===== src/rtl/waterfall_scheduler.sv =====
// Frame RAM arbiter: the LCD scan reads during the visible area, buffered ADC pixels are written
// during blanking into a circular row buffer. Optional macro WF_DECIM_EN averages 2^DECIM_LOG2 samples per pixel.
module waterfall_scheduler #(
  parameter int H_RES        = 320,
  parameter int V_RES        = 240,
  parameter int SAMPLE_WIDTH = 12,
  parameter int FIFO_DEPTH   = 8,
  parameter int DECIM_LOG2   = 2
) (
  input  logic                    clk,
  input  logic                    resetn,
  input  logic                    visible,
  input  logic [8:0]              x,
  input  logic [7:0]              y,
  input  logic                    frame_start,
  input  logic                    sample_valid,
  input  logic [SAMPLE_WIDTH-1:0] sample_data,
  output logic [16:0]             ram_addr,
  output logic [7:0]              ram_wdata,
  output logic                    ram_we,
  output logic                    overflow,
  output logic [7:0]              top_row
);

  localparam int PTR_W = $clog2(FIFO_DEPTH);
  localparam int CNT_W = PTR_W + 1;

  typedef enum logic [1:0] {
    OWN_READ,
    OWN_WRITE,
    OWN_IDLE
  } own_e;

  own_e own;

  logic [7:0]       fifo_mem_q [FIFO_DEPTH];
  logic [7:0]       fifo_mem_d [FIFO_DEPTH];
  logic [PTR_W-1:0] wr_ptr_q, wr_ptr_d;
  logic [PTR_W-1:0] rd_ptr_q, rd_ptr_d;
  logic [CNT_W-1:0] cnt_q, cnt_d;
  logic [8:0]       col_q, col_d;
  logic [7:0]       wr_row_q, wr_row_d;
  logic [7:0]       top_row_q, top_row_d;
  logic             overflow_q, overflow_d;

  logic             push_req;
  logic [7:0]       push_data;
  logic             push_ok;
  logic             pop;
  logic             fifo_empty;
  logic             fifo_full;

  logic [8:0]       disp_sum;
  logic [7:0]       disp_row;
  logic [16:0]      rd_addr;
  logic [16:0]      wr_addr;

`ifdef WF_DECIM_EN
  localparam int ACC_W  = SAMPLE_WIDTH + DECIM_LOG2;
  localparam int DCNT_W = (DECIM_LOG2 > 0) ? DECIM_LOG2 : 1;

  logic [ACC_W-1:0]  acc_q, acc_d;
  logic [DCNT_W-1:0] dcnt_q, dcnt_d;
  logic [ACC_W-1:0]  acc_sum;

  // Top 8 bits of (sum >> DECIM_LOG2) are simply the top 8 bits of the full-width sum.
  always_comb begin
    acc_sum   = acc_q + ACC_W'(sample_data);
    push_req  = sample_valid && (dcnt_q == DCNT_W'((1 << DECIM_LOG2) - 1));
    push_data = acc_sum[ACC_W-1 -: 8];
    acc_d     = acc_q;
    dcnt_d    = dcnt_q;
    if (sample_valid) begin
      if (push_req) begin
        acc_d  = '0;
        dcnt_d = '0;
      end else begin
        acc_d  = acc_sum;
        dcnt_d = dcnt_q + DCNT_W'(1);
      end
    end
  end

  always_ff @(posedge clk or negedge resetn) begin
    if (!resetn) begin
      acc_q  <= '0;
      dcnt_q <= '0;
    end else begin
      acc_q  <= acc_d;
      dcnt_q <= dcnt_d;
    end
  end
`else
  localparam int unused_decim_log2 = DECIM_LOG2;
  logic [SAMPLE_WIDTH-9:0] unused_sample_lsbs;

  assign unused_sample_lsbs = sample_data[SAMPLE_WIDTH-9:0];

  always_comb begin
    push_req  = sample_valid;
    push_data = sample_data[SAMPLE_WIDTH-1 -: 8];
  end
`endif

  always_comb begin
    fifo_empty = (cnt_q == '0);
    fifo_full  = (cnt_q == CNT_W'(FIFO_DEPTH));
    if (visible)         own = OWN_READ;
    else if (fifo_empty) own = OWN_IDLE;
    else                 own = OWN_WRITE;
    pop     = (own == OWN_WRITE);
    push_ok = push_req && (!fifo_full || pop);
  end

  // Display row is offset by top_row and folded back into 0..V_RES-1.
  always_comb begin
    disp_sum = {1'b0, y} + {1'b0, top_row_q};
    if (disp_sum >= 9'(V_RES)) disp_row = 8'(disp_sum - 9'(V_RES));
    else                       disp_row = disp_sum[7:0];
    rd_addr = 17'(x) + 17'(disp_row) * 17'(H_RES);
    wr_addr = 17'(col_q) + 17'(wr_row_q) * 17'(H_RES);
  end

  always_comb begin
    ram_we    = 1'b0;
    ram_wdata = '0;
    ram_addr  = rd_addr;
    case (own)
      OWN_WRITE: begin
        ram_we    = 1'b1;
        ram_wdata = fifo_mem_q[rd_ptr_q];
        ram_addr  = wr_addr;
      end
      default: ;
    endcase
  end

  always_comb begin
    fifo_mem_d = fifo_mem_q;
    wr_ptr_d   = wr_ptr_q;
    rd_ptr_d   = rd_ptr_q;
    cnt_d      = cnt_q;
    overflow_d = overflow_q | (push_req && !push_ok);
    if (push_ok) begin
      fifo_mem_d[wr_ptr_q] = push_data;
      wr_ptr_d             = wr_ptr_q + PTR_W'(1);
    end
    if (pop) rd_ptr_d = rd_ptr_q + PTR_W'(1);
    case ({push_ok, pop})
      2'b10:   cnt_d = cnt_q + CNT_W'(1);
      2'b01:   cnt_d = cnt_q - CNT_W'(1);
      default: cnt_d = cnt_q;
    endcase
  end

  // frame_start samples the pre-edge wr_row even when a row wrap happens on the same edge.
  always_comb begin
    col_d     = col_q;
    wr_row_d  = wr_row_q;
    top_row_d = top_row_q;
    if (pop) begin
      if (col_q == 9'(H_RES - 1)) begin
        col_d    = '0;
        wr_row_d = (wr_row_q == 8'(V_RES - 1)) ? '0 : wr_row_q + 8'd1;
      end else begin
        col_d = col_q + 9'd1;
      end
    end
    if (frame_start)
      top_row_d = (wr_row_q == 8'(V_RES - 1)) ? '0 : wr_row_q + 8'd1;
  end

  always_ff @(posedge clk or negedge resetn) begin
    if (!resetn) begin
      for (int unsigned i = 0; i < FIFO_DEPTH; i++) fifo_mem_q[i] <= '0;
      wr_ptr_q   <= '0;
      rd_ptr_q   <= '0;
      cnt_q      <= '0;
      col_q      <= '0;
      wr_row_q   <= '0;
      top_row_q  <= '0;
      overflow_q <= 1'b0;
    end else begin
      fifo_mem_q <= fifo_mem_d;
      wr_ptr_q   <= wr_ptr_d;
      rd_ptr_q   <= rd_ptr_d;
      cnt_q      <= cnt_d;
      col_q      <= col_d;
      wr_row_q   <= wr_row_d;
      top_row_q  <= top_row_d;
      overflow_q <= overflow_d;
    end
  end

  assign overflow = overflow_q;
  assign top_row  = top_row_q;

endmodule


===== config.mk =====
export PLATFORM = asap7
export DESIGN_NAME = waterfall_scheduler
export DESIGN_NICKNAME = d
export VERILOG_FILES = /design/src/rtl/waterfall_scheduler.sv
export SDC_FILE = /design/constraint.sdc
export NUM_CORES = 1
export LEC_CHECK = 0
export ABC_AREA = 1
export BUFFER_PORTS_ARGS = -buffer_cell BUFx2_ASAP7_75t_R
export CAP_MARGIN = 10
export CORE_MARGIN = 1
export CORE_UTILIZATION = 52
export CORNER = BC
export CTS_CLUSTER_SIZE = 40
export DETAILED_ROUTE_END_ITERATION = 8
export PLACE_DENSITY_LB_ADDON = 0.15
export SYNTH_ARGS = -nofsm -noshare
export SYNTH_HDL_FRONTEND = slang
export SYNTH_SLANG_ARGS = --single-unit

===== constraint.sdc =====
# times in ps, capacitances in fF
create_clock -name clk -period 580 [get_ports clk]
set_clock_uncertainty 5 [all_clocks]
set_input_delay 29 -clock clk [delete_from_list [all_inputs] [get_ports clk]]
set_output_delay 29 -clock clk [all_outputs]
set_load 5 [all_outputs]

Yosys cells after proc, flatten, opt, wreduce, memory -nomap -nowiden
Index checks and enable logic that the tools add are counted.
{"block": "classes", "shifts": 0, "n_addsub": 10, "n_reduce_logical": 9, "muxes": 15, "order_cmp": 4, "multipliers": 2, "bitwise_logic": 3, "eq_ne": 6, "div_mod_pow": 0}
{"operator": "bitwise mux 64 bit", "count": 1}
{"operator": "2-to-1 mux 8 bit", "count": 6}
{"operator": "adder 9 x 17 -> 17 bit", "count": 2}
{"operator": "binary-select mux 8 bit (select 3 bit)", "count": 1}
{"operator": "demux 8 bit (select 3 bit)", "count": 1}
{"operator": "multiplier 8 x 3 -> 11 bit (second input constant)", "count": 2}
{"operator": "2-to-1 mux 17 bit", "count": 1}
{"operator": "adder 8 x 8 -> 9 bit", "count": 1}
{"operator": "adder 9 x 1 -> 9 bit (second input constant)", "count": 1}
{"operator": "== test 9 bit (second input constant)", "count": 1}
{"operator": "greater-or-equal comparator 9 x 8 -> 1 bit (second input constant)", "count": 1}
{"operator": "2-to-1 mux 9 bit", "count": 1}
{"operator": "adder 8 x 1 -> 8 bit (second input constant)", "count": 1}
{"operator": "== test 8 bit (second input constant)", "count": 1}
{"operator": "greater-or-equal comparator 4 bit (second input constant)", "count": 2}
{"operator": "NOT 3 -> 4 bit", "count": 2}
{"operator": "case mux 4 bit (2 select lines)", "count": 1}
{"operator": "subtractor 8 bit (second input constant)", "count": 1}
{"operator": "adder 3 x 1 -> 3 bit (second input constant)", "count": 2}
{"operator": "adder 4 x 1 -> 4 bit (second input constant)", "count": 1}
{"operator": "== test 2 x 1 -> 1 bit (second input constant)", "count": 2}
{"operator": "== test 4 bit (second input constant)", "count": 1}
{"operator": "zero test 4 bit", "count": 1}
{"operator": "less-than comparator 4 x 1 -> 1 bit (second input constant)", "count": 1}
{"operator": "other kinds (10)", "count": 14}
{"block": "word_totals", "latchBits": 0, "mem_count": 0, "output_inout_bits": 35, "input_bits": 34, "ram_bits": 0, "rom_bits": 0, "elab_cells": 64, "reg_bits": 100}

Logic depth before layout (Yosys ltp)
Gate-level depths: netlist of run 1.
{"block": "logic_depth", "word_depth": 9, "depth_mapped": 23, "depth_no_buf": 23}

Least setup slack after synthesis of run 1
No wires, ideal clock.
{"block": "synth_path", "path_kind": "register to output", "startpoint": "reg top_row_q[1] (netlist: top_row[1])", "endpoint": "out ram_addr[15]", "slack_ps": 73.2, "required_time_ps": 546.0, "path_stages_with_launch": 22, "path_buffers": 1, "arrival_ps": 472.8, "path_cell_list": "DFFASRHQNx1 > BUFx2 > INVx1 > FAx1 > INVx1 > AO21x2 > XOR2x2 > OAI21x1 > OAI21x1 > NOR2x2 > OAI21x1 > OAI21x1 > NAND2x2 > NOR2x1 > OAI21x1 > AOI21x1 > INVx2 > NOR2x2 > NAND2x1 > FAx1 > AND2x2 > AO21x1"}
{"block": "synth_between", "elab_chain_cells": 6}
{"element": "start: declaration", "line_no": "43", "text": "logic [7:0] top_row_q, top_row_d;"}
{"element": "start signal: assignment", "line_no": "190", "text": "top_row_q <= top_row_d;"}
{"element": "adder 8 x 8 -> 9 bit (*)", "line_no": "117", "text": "disp_sum = {1'b0, y} + {1'b0, top_row_q};"}
{"element": "subtractor 8 bit or greater-or-equal comparator 9 x 8 -> 1 bit (tied branches)", "line_no": "118", "text": "if (disp_sum >= 9'(V_RES)) disp_row = 8'(disp_sum - 9'(V_RES));"}
{"element": "2-to-1 mux 8 bit (*)", "line_no": "118"}
{"element": "multiplier 8 x 3 -> 11 bit (*)", "line_no": "120", "text": "rd_addr = 17'(x) + 17'(disp_row) * 17'(H_RES);"}
{"element": "adder 9 x 17 -> 17 bit (*)", "line_no": "120"}
{"element": "2-to-1 mux 17 bit (*)", "line_no": "128", "text": "case (own)"}
{"element": "end: declaration", "line_no": "18", "text": "output logic [16:0] ram_addr,"}
Every way passes the cells marked *; elsewhere a longest branch is shown, timed or not.

Final worst setup path of run 1
{"block": "layout_path", "startpoint": "reg top_row_q[3] (netlist: top_row[3])", "endpoint": "out ram_addr[15]"}
The elaborated chain is that of the path after synthesis.

==> impl_metrics.tcl, run 1 <==
set metrics [dict create \
    clkLatencyLatePin_ps 51 \
    setup_ws_ps 22.4 \
    cp.required_ps 546 \
    fin_crit_ps 558 \
    fmax_ghz 1.79 \
    crit_chain "XOR2x2, NOR2x2, AO21x2, XOR2x2, AOI21x1, AOI21x1, NAND2x1, AOI21x1, INVx2, AOI21x1, NOR2x2, NAND2x1, OAI21x1, XNOR2x2, NOR2x2, NAND2x1, FAx1, AND2x2, AO21x1, BUFx2" \
    setup_tns_ps 0 \
    drive_above_1_share_pct 24.3 \
    nets 1015 \
    netlist_area_sq_um 107 \
    timing.rr.end "wr_row_q[0]" \
    timing.rr.start "cnt_q[2]" \
    fill_cells 1141 \
    grt_max_degree 62 \
    cts_buffers 9 \
    rsz0062_at_grt "no" \
    slowest_delay_ps 61 \
    synth_cell_types 36 \
    viasPerCell 6.75 \
    yosysSeqAreaShare_pct 35.4 \
    grt_pass1_wl_mm 3.26 \
    path_max_fanout 7 \
    total_power_mw 1.56 \
    p_leak_nw 61.7 \
    wirelength_mm 2.02 \
    drt-initial-drc-count 149 \
    place_inst 1037 \
    grt_pass1_vias 6798 \
    critPathSlowestCell "DFFASRHQNx1" \
    vias 7262 \
    first_pass_iters 4 \
    drc 0 \
    cts_tree "done" \
    end_kind "output port" \
    r2r_slack_ps 285 \
    ys_seq_elements 100 \
    rows 52 \
    whs_ps 0.0556 \
    dp_slack_ps 52.1 \
    grt-ovfl-total 0 \
    final_cell_mix "NOR2x1, AO21x1, DFFASRHQNx1, TIEHIx1, BUFx2" \
    worstMarginPinSlew_ps 150 \
    instances_no_fill 1076 \
    hold_violations 0 \
    die_h_um 16.3 \
    area_growth_pct 12.4 \
    vdd_drop_max_mv 3.39 \
    ant_nets 0 \
    finalSetupViolations 0 \
    postPlaceCellArea_sq_um 116 \
    synth_cells 807 \
    cap_violations 0 \
    power.density_nw_per_um2 12900 \
    h-tree-depth 3 \
    ios 69 \
    final_core_util_pct 59.9 \
    track_usage_pct 9.42 \
    port_buffers 64 \
    clkTransAtPathRegs_ps 25 \
    root_buffer "BUFx4" \
    synth_top_flop_cell "DFFASRHQNx1" \
    status "complete, no violations" \
    antenna-diode-count 0 \
    ff2ff_path_depth 6 \
    syn_area_per_cell_sq_um 0.133 \
    drt-wirelength-per-cell_um 1.88 \
    crit_type "flop to output port" \
    relSlewSlack_pct 53.2 \
    die_w_um 16.3 \
    final_common_cell "NOR2x1" \
    die-area_sq_um 267 \
    gp_congestion 0.556 \
    cts_buffer_depth 2 \
    cp_data_arrival_time_ps 524 \
    hold_path_class "primary input to async pin" \
    cts_sinks 100 \
    core_area_sq_um 201 \
    start_util_pct 53.3 \
    crit_top_cell "AOI21x1" \
    dpl.hpwl_mm 1.46 \
    synth-warning-count 1 \
    slew_violations 0 \
    layout_worst_path_cycle_share_pct 96.1 \
    async_flop_share_pct 100 \
    fin_area_sq_um 120 \
    startpoint_type "flop" \
]
[repair_timing]
item	4_1_cts	5_1_grt
setup endpoints to repair	1	1
setup buffers	3	7
pin swaps	1	2
resized for setup	0	0
hold buffers	13	0
endpoints found under the hold margin	94	0
[worst max path at each step]
stage | startpoint | end | slack [ps] | depth (start not counted)
final | top_row[3] | ram_addr[15] | 22 | 20
after CTS | top_row[2] | ram_addr[15] | 13 | 20
after global routing | top_row[0] | ram_addr[15] | 1 | 21
after global placement | top_row[0] | ram_addr[15] | 51 | 21
after detailed placement | top_row[0] | ram_addr[15] | 52 | 21
after floorplan | top_row[1] | ram_addr[15] | 73 | 21
[sequential cells by signal (all words and copies together) (netlist names)]
register / flops
cnt_q: 4
col_q: 9
fifo_mem_q: 64
overflow: 1
rd_ptr_q: 3
top_row: 8
wr_ptr_q: 3
wr_row_q: 8
[area by class of cell]
class	instances	area [sq um]	share of cell area, %
Tie cell	100	4.37	3.64
Timing Repair Buffer	90	6.81	5.66
Sequential cell	100	37.9	31.5
Multi-Input combinational cell	583	62.3	51.8
Clock inverter	7	1.06	0.885
Clock buffer	9	0.919	0.764
Tap cell	104	3.03	2.52
Inverter	83	3.82	3.18
[cell usage after synthesis, types with 3 or more instances]
cell type | number | area share (%)
OR4x1 | 7 | 0.67
AO32x1 | 3 | 0.33
AO22x1 | 3 | 0.37
FAx1 | 14 | 2.7
DFFASRHQNx1 | 100 | 35
OA21x2 | 22 | 2.1
OAI21x1 | 37 | 4.0
OA221x2 | 4 | 0.87
AO21x1 | 131 | 11
INVx2 | 11 | 0.60
BUFx2 | 39 | 2.7
INVx1 | 71 | 2.9
AND3x1 | 24 | 2.0
XNOR2x2 | 15 | 2.2
NAND2x2 | 7 | 0.95
OR2x2 | 3 | 0.25
AOI21x1 | 37 | 4.0
AOI221x1 | 5 | 0.95
NOR2x2 | 9 | 1.2
NAND2x1 | 52 | 4.3
XOR2x2 | 39 | 5.8
NOR2x1 | 140 | 11
AND2x2 | 16 | 1.3
NAND3x1 | 6 | 0.90
[routing by layer]
layer | part of all wire, % | routed length, um | global-route usage (%) | vias to the layer above
M5 | 2.3 | 47 | 1.87 | 0
M7 | 0 | 0 | 0 | -
M4 | 8.8 | 178 | 2.11 | 58
M2 | 42 | 850 | 23.8 | 4012
M1 | - | - | - | 2821
M6 | 0 | 0 | 0 | 0
M3 | 47 | 943 | 18.3 | 371
[kinds of logic after synthesis]
family | share of synthesized area (%)
flops | 35.4
fa+ha+maj | 2.67
simple gates | 23.3
compound gates | 24.1
buf+inv | 6.31
xor+xnor | 8.09
other cells | 0.0409
[critical path, delay by kind of cell, from the launching register on]
| kind | cells | cell delay, ps |
|---|---|---|
| compound gates | 7 | 137 |
| fa+ha+maj | 1 | 30 |
| flops | 1 | 61 |
| xor+xnor | 3 | 101 |
| buf+inv | 2 | 31 |
| simple gates | 7 | 105 |
[where the power goes]
group | internal, mW | switching (mW) | total (mW)
registers | 0.414 | 0.108 | 0.521
clock network | 0.0473 | 0.0994 | 0.147
logic | 0.416 | 0.471 | 0.887
total | 0.876 | 0.679 | 1.56
No activity file was read; power rests on OpenSTA's default activity.
==> run 2: changes to the inputs <==
--- a/config.mk
+++ b/config.mk
@@ -14,6 +14,7 @@
 export CTS_CLUSTER_SIZE = 40
 export DETAILED_ROUTE_END_ITERATION = 8
 export PLACE_DENSITY_LB_ADDON = 0.15
+export RECOVER_POWER = 25
 export SYNTH_ARGS = -nofsm -noshare
 export SYNTH_HDL_FRONTEND = slang
 export SYNTH_SLANG_ARGS = --single-unit
==> run 2 against run 1 <==
  * The flow now finishes with violations (hold timing)
  * Die area unchanged
  * Combinational power about the same
  * Sequential share of layout area about the same
  * Count of clock-buffer cells in the layout unchanged
  * Global-route usage unchanged
  * First-iteration DRC count up 0.67%
  * Setup slack about the same
  * Non-clock buffer count unchanged
  * Via count about the same
  * Critical path type unchanged
  * Highest routed layer unchanged
==> impl_metrics.tcl, run 2 (synthesis results as in run 1) <==
set metrics [dict create \
    ios 69 \
    fmax_ghz 1.79 \
    grt_max_degree 62 \
    die_h_um 16.3 \
    clkTransAtPathRegs_ps 25 \
    grt-ovfl-total 0 \
    cts_buffer_depth 2 \
    p_leak_nw 61.7 \
    rows 52 \
    p_sw_share_pct 43.6 \
    root_buffer "BUFx4" \
    crit_type "flop to output port" \
    final_common_cell "NOR2x1" \
    pwr-share-clk_pct 9.4 \
    drt-initial-drc-count 150 \
    grt_pass1_vias 6798 \
    core_area_sq_um 201 \
    layout_worst_path_cycle_share_pct 96.1 \
    final_core_util_pct 59.8 \
    setup_tns_ps 0 \
    drc 0 \
    path_max_fanout 7 \
    vias 7266 \
    nets 1015 \
    dpl.hpwl_mm 1.46 \
    top_regs "fifo_mem_q: 64 flops, col_q: 9 flops" \
    vdd_drop_max_mv 3.39 \
    cts_tree "done" \
    h-tree-depth 3 \
    antenna-diode-count 0 \
    hold_path_class "primary input to async pin" \
    port_buffers 64 \
    end_kind "output port" \
    cts_sinks 100 \
    total_power_mw 1.56 \
    drive_above_1_share_pct 24.3 \
    largest_reg_flops 64 \
    status "finished with violations" \
    ant_nets 0 \
    gp_congestion 0.556 \
    multi_input_area_sq_um 62.3 \
    p_switching_mw 0.679 \
    whs_ps -0.0599 \
    clkLatencyLatePin_ps 51 \
    fill_cells 1143 \
    cellInternalPower_mw 0.876 \
    p_comb_share_pct 57.0 \
    final_cell_mix "NOR2x1, AO21x1, DFFASRHQNx1, TIEHIx1, BUFx2" \
    cp_data_arrival_time_ps 524 \
    seq_power_share_pct 33.5 \
    m2Wirelength_um 849 \
    wl_m3_um 943 \
    viasPerCell 6.75 \
    die-area_sq_um 267 \
    first_pass_iters 4 \
    area_growth_pct 12.3 \
    worstMarginPinSlew_ps 208 \
    finalSetupViolations 0 \
    power.density_nw_per_um2 12900 \
    rsz0062_at_grt "no" \
    cts-resized-gates 0 \
    start_util_pct 53.3 \
    drt-wirelength-per-cell_um 1.88 \
    slew_violations 0 \
    die_w_um 16.3 \
    grt_pass1_wl_mm 3.26 \
    track_usage_pct 9.42 \
    cp.required_ps 546 \
    relSlewSlack_pct 35.0 \
    regArea_sq_um 37.9 \
    cap_violations 0 \
    wl_m4_um 179 \
    fin_crit_ps 558 \
    regMostFlops "fifo_mem_q" \
    wirelength_mm 2.02 \
    startpoint_type "flop" \
    hold_violations 1 \
    violations "hold timing" \
    cts_buffers 9 \
]
[run 2: cell count changes in the layout (fill, tap and decap cells not counted)]
cell,delta
BUFx2,+2
BUFx3,-2
[run 2: critical path, cell delays in order, from the launching register on]
cell and delay (ps):
DFFASRHQNx1 61, XOR2x2 37, NOR2x2 12, AO21x2 22, XOR2x2 38, AOI21x1 19, AOI21x1 26, NAND2x1 19
AOI21x1 25, INVx2 10, AOI21x1 17, NOR2x2 15, NAND2x1 12, OAI21x1 10, XNOR2x2 26, NOR2x2 14
NAND2x1 15, FAx1 30, AND2x2 19, AO21x1 18, BUFx2 21
[run 2: metal layers]
metal / track usage (%) / up-vias / part of all wire (%)
M1: - / 2821 / -
M4: 2.11 / 58 / 8.9
M5: 1.87 / 0 / 2.3
M2: 23.8 / 4014 / 42
M3: 18.3 / 373 / 47
M6: 0 / 0 / 0
M7: 0 / - / 0
[run 2: final cells by class]
class	instances	share of cell area, %
repair buffers	90	5.64
clock inverters	7	0.885
clock buffers	9	0.764
multi-input cells	583	51.8
flip-flops and latches	100	31.5
well taps	104	2.52
tie cells	100	3.64
inverters	83	3.18
[run 2: worst paths after layout]
check / startpoint / to / slack [ps] / cells past startpoint
max: top_row[3] / ram_addr[15] / 22 / 20
min: resetn / fifo_mem_q[4] / -0.06 / 2
max reg2reg: cnt_q[2] / wr_row_q[0] / 285 / 6
min reg2reg: fifo_mem_q[13] / fifo_mem_q[13] / 48 / 2
max in group asynchronous: resetn / col_q[4] / 434 / 3
min in group clk: sample_data[6] / fifo_mem_q[10] / 4 / 3
[run 2: power groups by stage]
stage | Sequential (mW) | Combinational [mW] | Clock [mW]
6_report | 0.522 | 0.887 | 0.147
3_5_place_dp | 0.529 | 0.876 | 0
3_3_place_gp | 0.528 | 0.871 | 0
4_1_cts | 0.521 | 0.885 | 0.149
2_1_floorplan | 0.504 | 0.787 | 0
5_1_grt | 0.529 | 0.926 | 0.155
[run 2: repair_timing]
| action | in CTS | in global routing |
|---|---|---|
| setup buffers | 3 | 7 |
| gates cloned | 0 | 0 |
| hold endpoints to repair | 94 | 0 |
| pin swaps | 1 | 2 |
| setup endpoints to repair | 1 | 1 |
| hold buffers | 13 | 0 |
[run 2: through the flow]
step	setup slack, ps	cells	instance area (sq um)
CTS	12.9	1069	120
global route	1.82	1076	120
finish	22.4	1076	120
detailed placement	52.1	1037	116
floorplan	73.2	906	111
global placement	51.0	1037	116
==> run 3: changes to the inputs <==
--- a/config.mk
+++ b/config.mk
@@ -9,7 +9,7 @@
 export BUFFER_PORTS_ARGS = -buffer_cell BUFx2_ASAP7_75t_R
 export CAP_MARGIN = 10
 export CORE_MARGIN = 1
-export CORE_UTILIZATION = 52
+export CORE_UTILIZATION = 30
 export CORNER = BC
 export CTS_CLUSTER_SIZE = 40
 export DETAILED_ROUTE_END_ITERATION = 8
==> run 3 against run 2 <==
  * The flow now finishes without violations
  * Register-to-register slack lost 64 ps
  * Setup slack gained 4.5 ps
  * Count of clock-buffer cells in the layout is the same
  * Critical path depth grew 1
  * Die area grew 63%
  * Cell count grew 3.3%
  * Critical path type unchanged
  * Largest power group unchanged
==> impl_metrics.tcl, run 3 (synthesis results as in run 1) <==
set metrics [dict create \
    gp_congestion 0.547 \
    setup_tns_ps 0 \
    slowest_delay_ps 65 \
    die_w_um 20.9 \
    top_regs "fifo_mem_q: 64 flops, col_q: 9 flops" \
    critPathSlowestCell "DFFASRHQNx1" \
    die_h_um 20.9 \
    fmax_ghz 1.81 \
    h-tree-depth 3 \
    cts_buffers 9 \
    wl_m3_mm 1.08 \
    cp.required_ps 546 \
    grt_pass1_wl_mm 3.50 \
    rows 69 \
    port_buffers 64 \
    cp_data_arrival_time_ps 519 \
    whs_ps 2.18 \
    wirelength_mm 2.25 \
    crit_type "flop to output port" \
    hold_path_class "primary input to async pin" \
    critPathTopFamily "compound AO/OA/AOI/OAI gates" \
    slew_violations 0 \
    cp_num_buf_inv 3 \
    grt_max_degree 56 \
    layout_worst_path_cycle_share_pct 95.4 \
    clkTransAtPathRegs_ps 26 \
    core_area_sq_um 351 \
    power.density_nw_per_um2 12800 \
    fin_area_sq_um 122 \
    drc 0 \
    postPlaceCellArea_sq_um 117 \
    crit_chain "XOR2x2, NOR2x2, AO21x2, XOR2x2, AOI21x1, AOI21x1, BUFx3, NAND2x1, AOI21x1, OAI21x1, NAND2x1, OAI21x1, NAND2x1, AOI21x1, INVx2, NOR2x2, NAND2x1, FAx1, AND2x2, AO21x1, BUFx2" \
    drt-wirelength-per-cell_um 2.03 \
    rsz0062_at_grt "no" \
    final_common_cell "NOR2x1" \
    drive_above_1_share_pct 24.4 \
    wl_m4_um 113 \
    regMostFlops "fifo_mem_q" \
    largest_reg_flops 64 \
    m2Wirelength_mm 1.01 \
    p_leak_nw 61.8 \
    start_util_pct 30.5 \
    vdd_drop_max_mv 3.22 \
    fin_crit_ps 553 \
    end_kind "output port" \
    first_pass_iters 3 \
    cts_sinks 100 \
    finalSetupViolations 0 \
    cts_buffer_depth 2 \
    final_cell_mix "NOR2x1, AO21x1, DFFASRHQNx1, TIEHIx1, BUFx2" \
    ios 69 \
    dpl.hpwl_mm 1.63 \
    ant_nets 0 \
    cts_tree "done" \
    drt-initial-drc-count 120 \
    die-area_sq_um 436 \
    grt_pass1_vias 6679 \
    root_buffer "BUFx4" \
    area_growth_pct 13.8 \
    clkLatencyLatePin_ps 55 \
    grt-ovfl-total 0 \
    viasPerCell 6.49 \
    cap_violations 0 \
    path_max_fanout 7 \
    cts-resized-gates 0 \
    worstMarginPinSlew_ps 186 \
    startpoint_type "flop" \
    hold_violations 0 \
    track_usage_pct 6.39 \
    relSlewSlack_pct 42.0 \
    status "complete, no violations" \
    antenna-diode-count 0 \
    nets 1017 \
    vias 7212 \
]
==> run 3: cell types whose count changed in the layout (fill, tap and decap cells not counted), sizes merged <==
cell / before / now
INV: 88 / 86
CKINVDC: 2 / 4
BUF: 99 / 101
==> run 3: where the power goes <==
part           internal [mW]  leakage (nW)  switching [mW]  total [mW]
logic                  0.416          48.7           0.468       0.885
registers              0.414          11.7           0.107       0.521
clock network         0.0493          1.33           0.107       0.156
==> run 3: worst reg2reg max path, stage by stage (launching register included) <==
cell and delay, ps:
DFFASRHQNx1 56, AND3x1 22, AO21x1 16, BUFx3 33
INVx1 84, AND2x2 34, AND4x1 60, XOR2x2 39
==> run 3: path summary, 6_finish.rpt <==
kind	startpoint	end	slack [ps]	depth (start not counted)
setup / recovery	top_row[2]	ram_addr[15]	27	21
hold / removal	resetn	fifo_mem_q[13]	2	2
setup reg to reg	cnt_q[2]	wr_row_q[0]	220	7
hold reg to reg	fifo_mem_q[15]	fifo_mem_q[15]	48	2
max in group asynchronous	resetn	wr_row_q[3]	436	3
min in group clk	sample_data[6]	fifo_mem_q[10]	3	3
==> run 3: repair_timing <==
| action | in CTS | in global routing |
|---|---|---|
| setup endpoints to repair | 1 | 1 |
| pin swaps | 1 | 2 |
| setup buffers | 3 | 3 |
| hold buffers | 13 | 5 |
| endpoints found under the hold margin | 78 | 27 |
==> run 3: area by class of cell <==
cell class	count	area, sq um
Clock buffer	9	0.919
Clock inverter	7	1.59
Fill cell	1794	229
Inverter	83	3.82
Multi-Input combinational cell	583	62.3
Sequential cell	100	37.9
Tap cell	138	4.02
Tie cell	100	4.37
Timing Repair Buffer	92	6.88
==> run 3: routing by layer <==
layer  part of all wire (%)  GRT usage [%]  up-vias
M7                        0              0        -
M6                        0              0        0
M5                      2.2           1.46        0
M4                      5.0           1.35       45
M3                       48           12.5      228
M2                       45           15.8     4114
M1                        -              -     2825
==> run 3: through the flow <==
| step | std cells | setup WS, ps | power (mW) | util (%) |
|---|---|---|---|---|
| 2_1_floorplan | 906 | 73.2 | 1.29 | - |
| 3_3_place_gp | 1072 | 51.9 | 1.41 | 33.5 |
| 3_5_place_dp | 1072 | 50.3 | 1.41 | 33.5 |
| 4_1_cts | 1104 | 11.2 | 1.57 | 34.5 |
| 5_1_grt | 1112 | 0.646 | 1.63 | 34.7 |
| 6_report | 1112 | 26.9 | 1.56 | 34.7 |
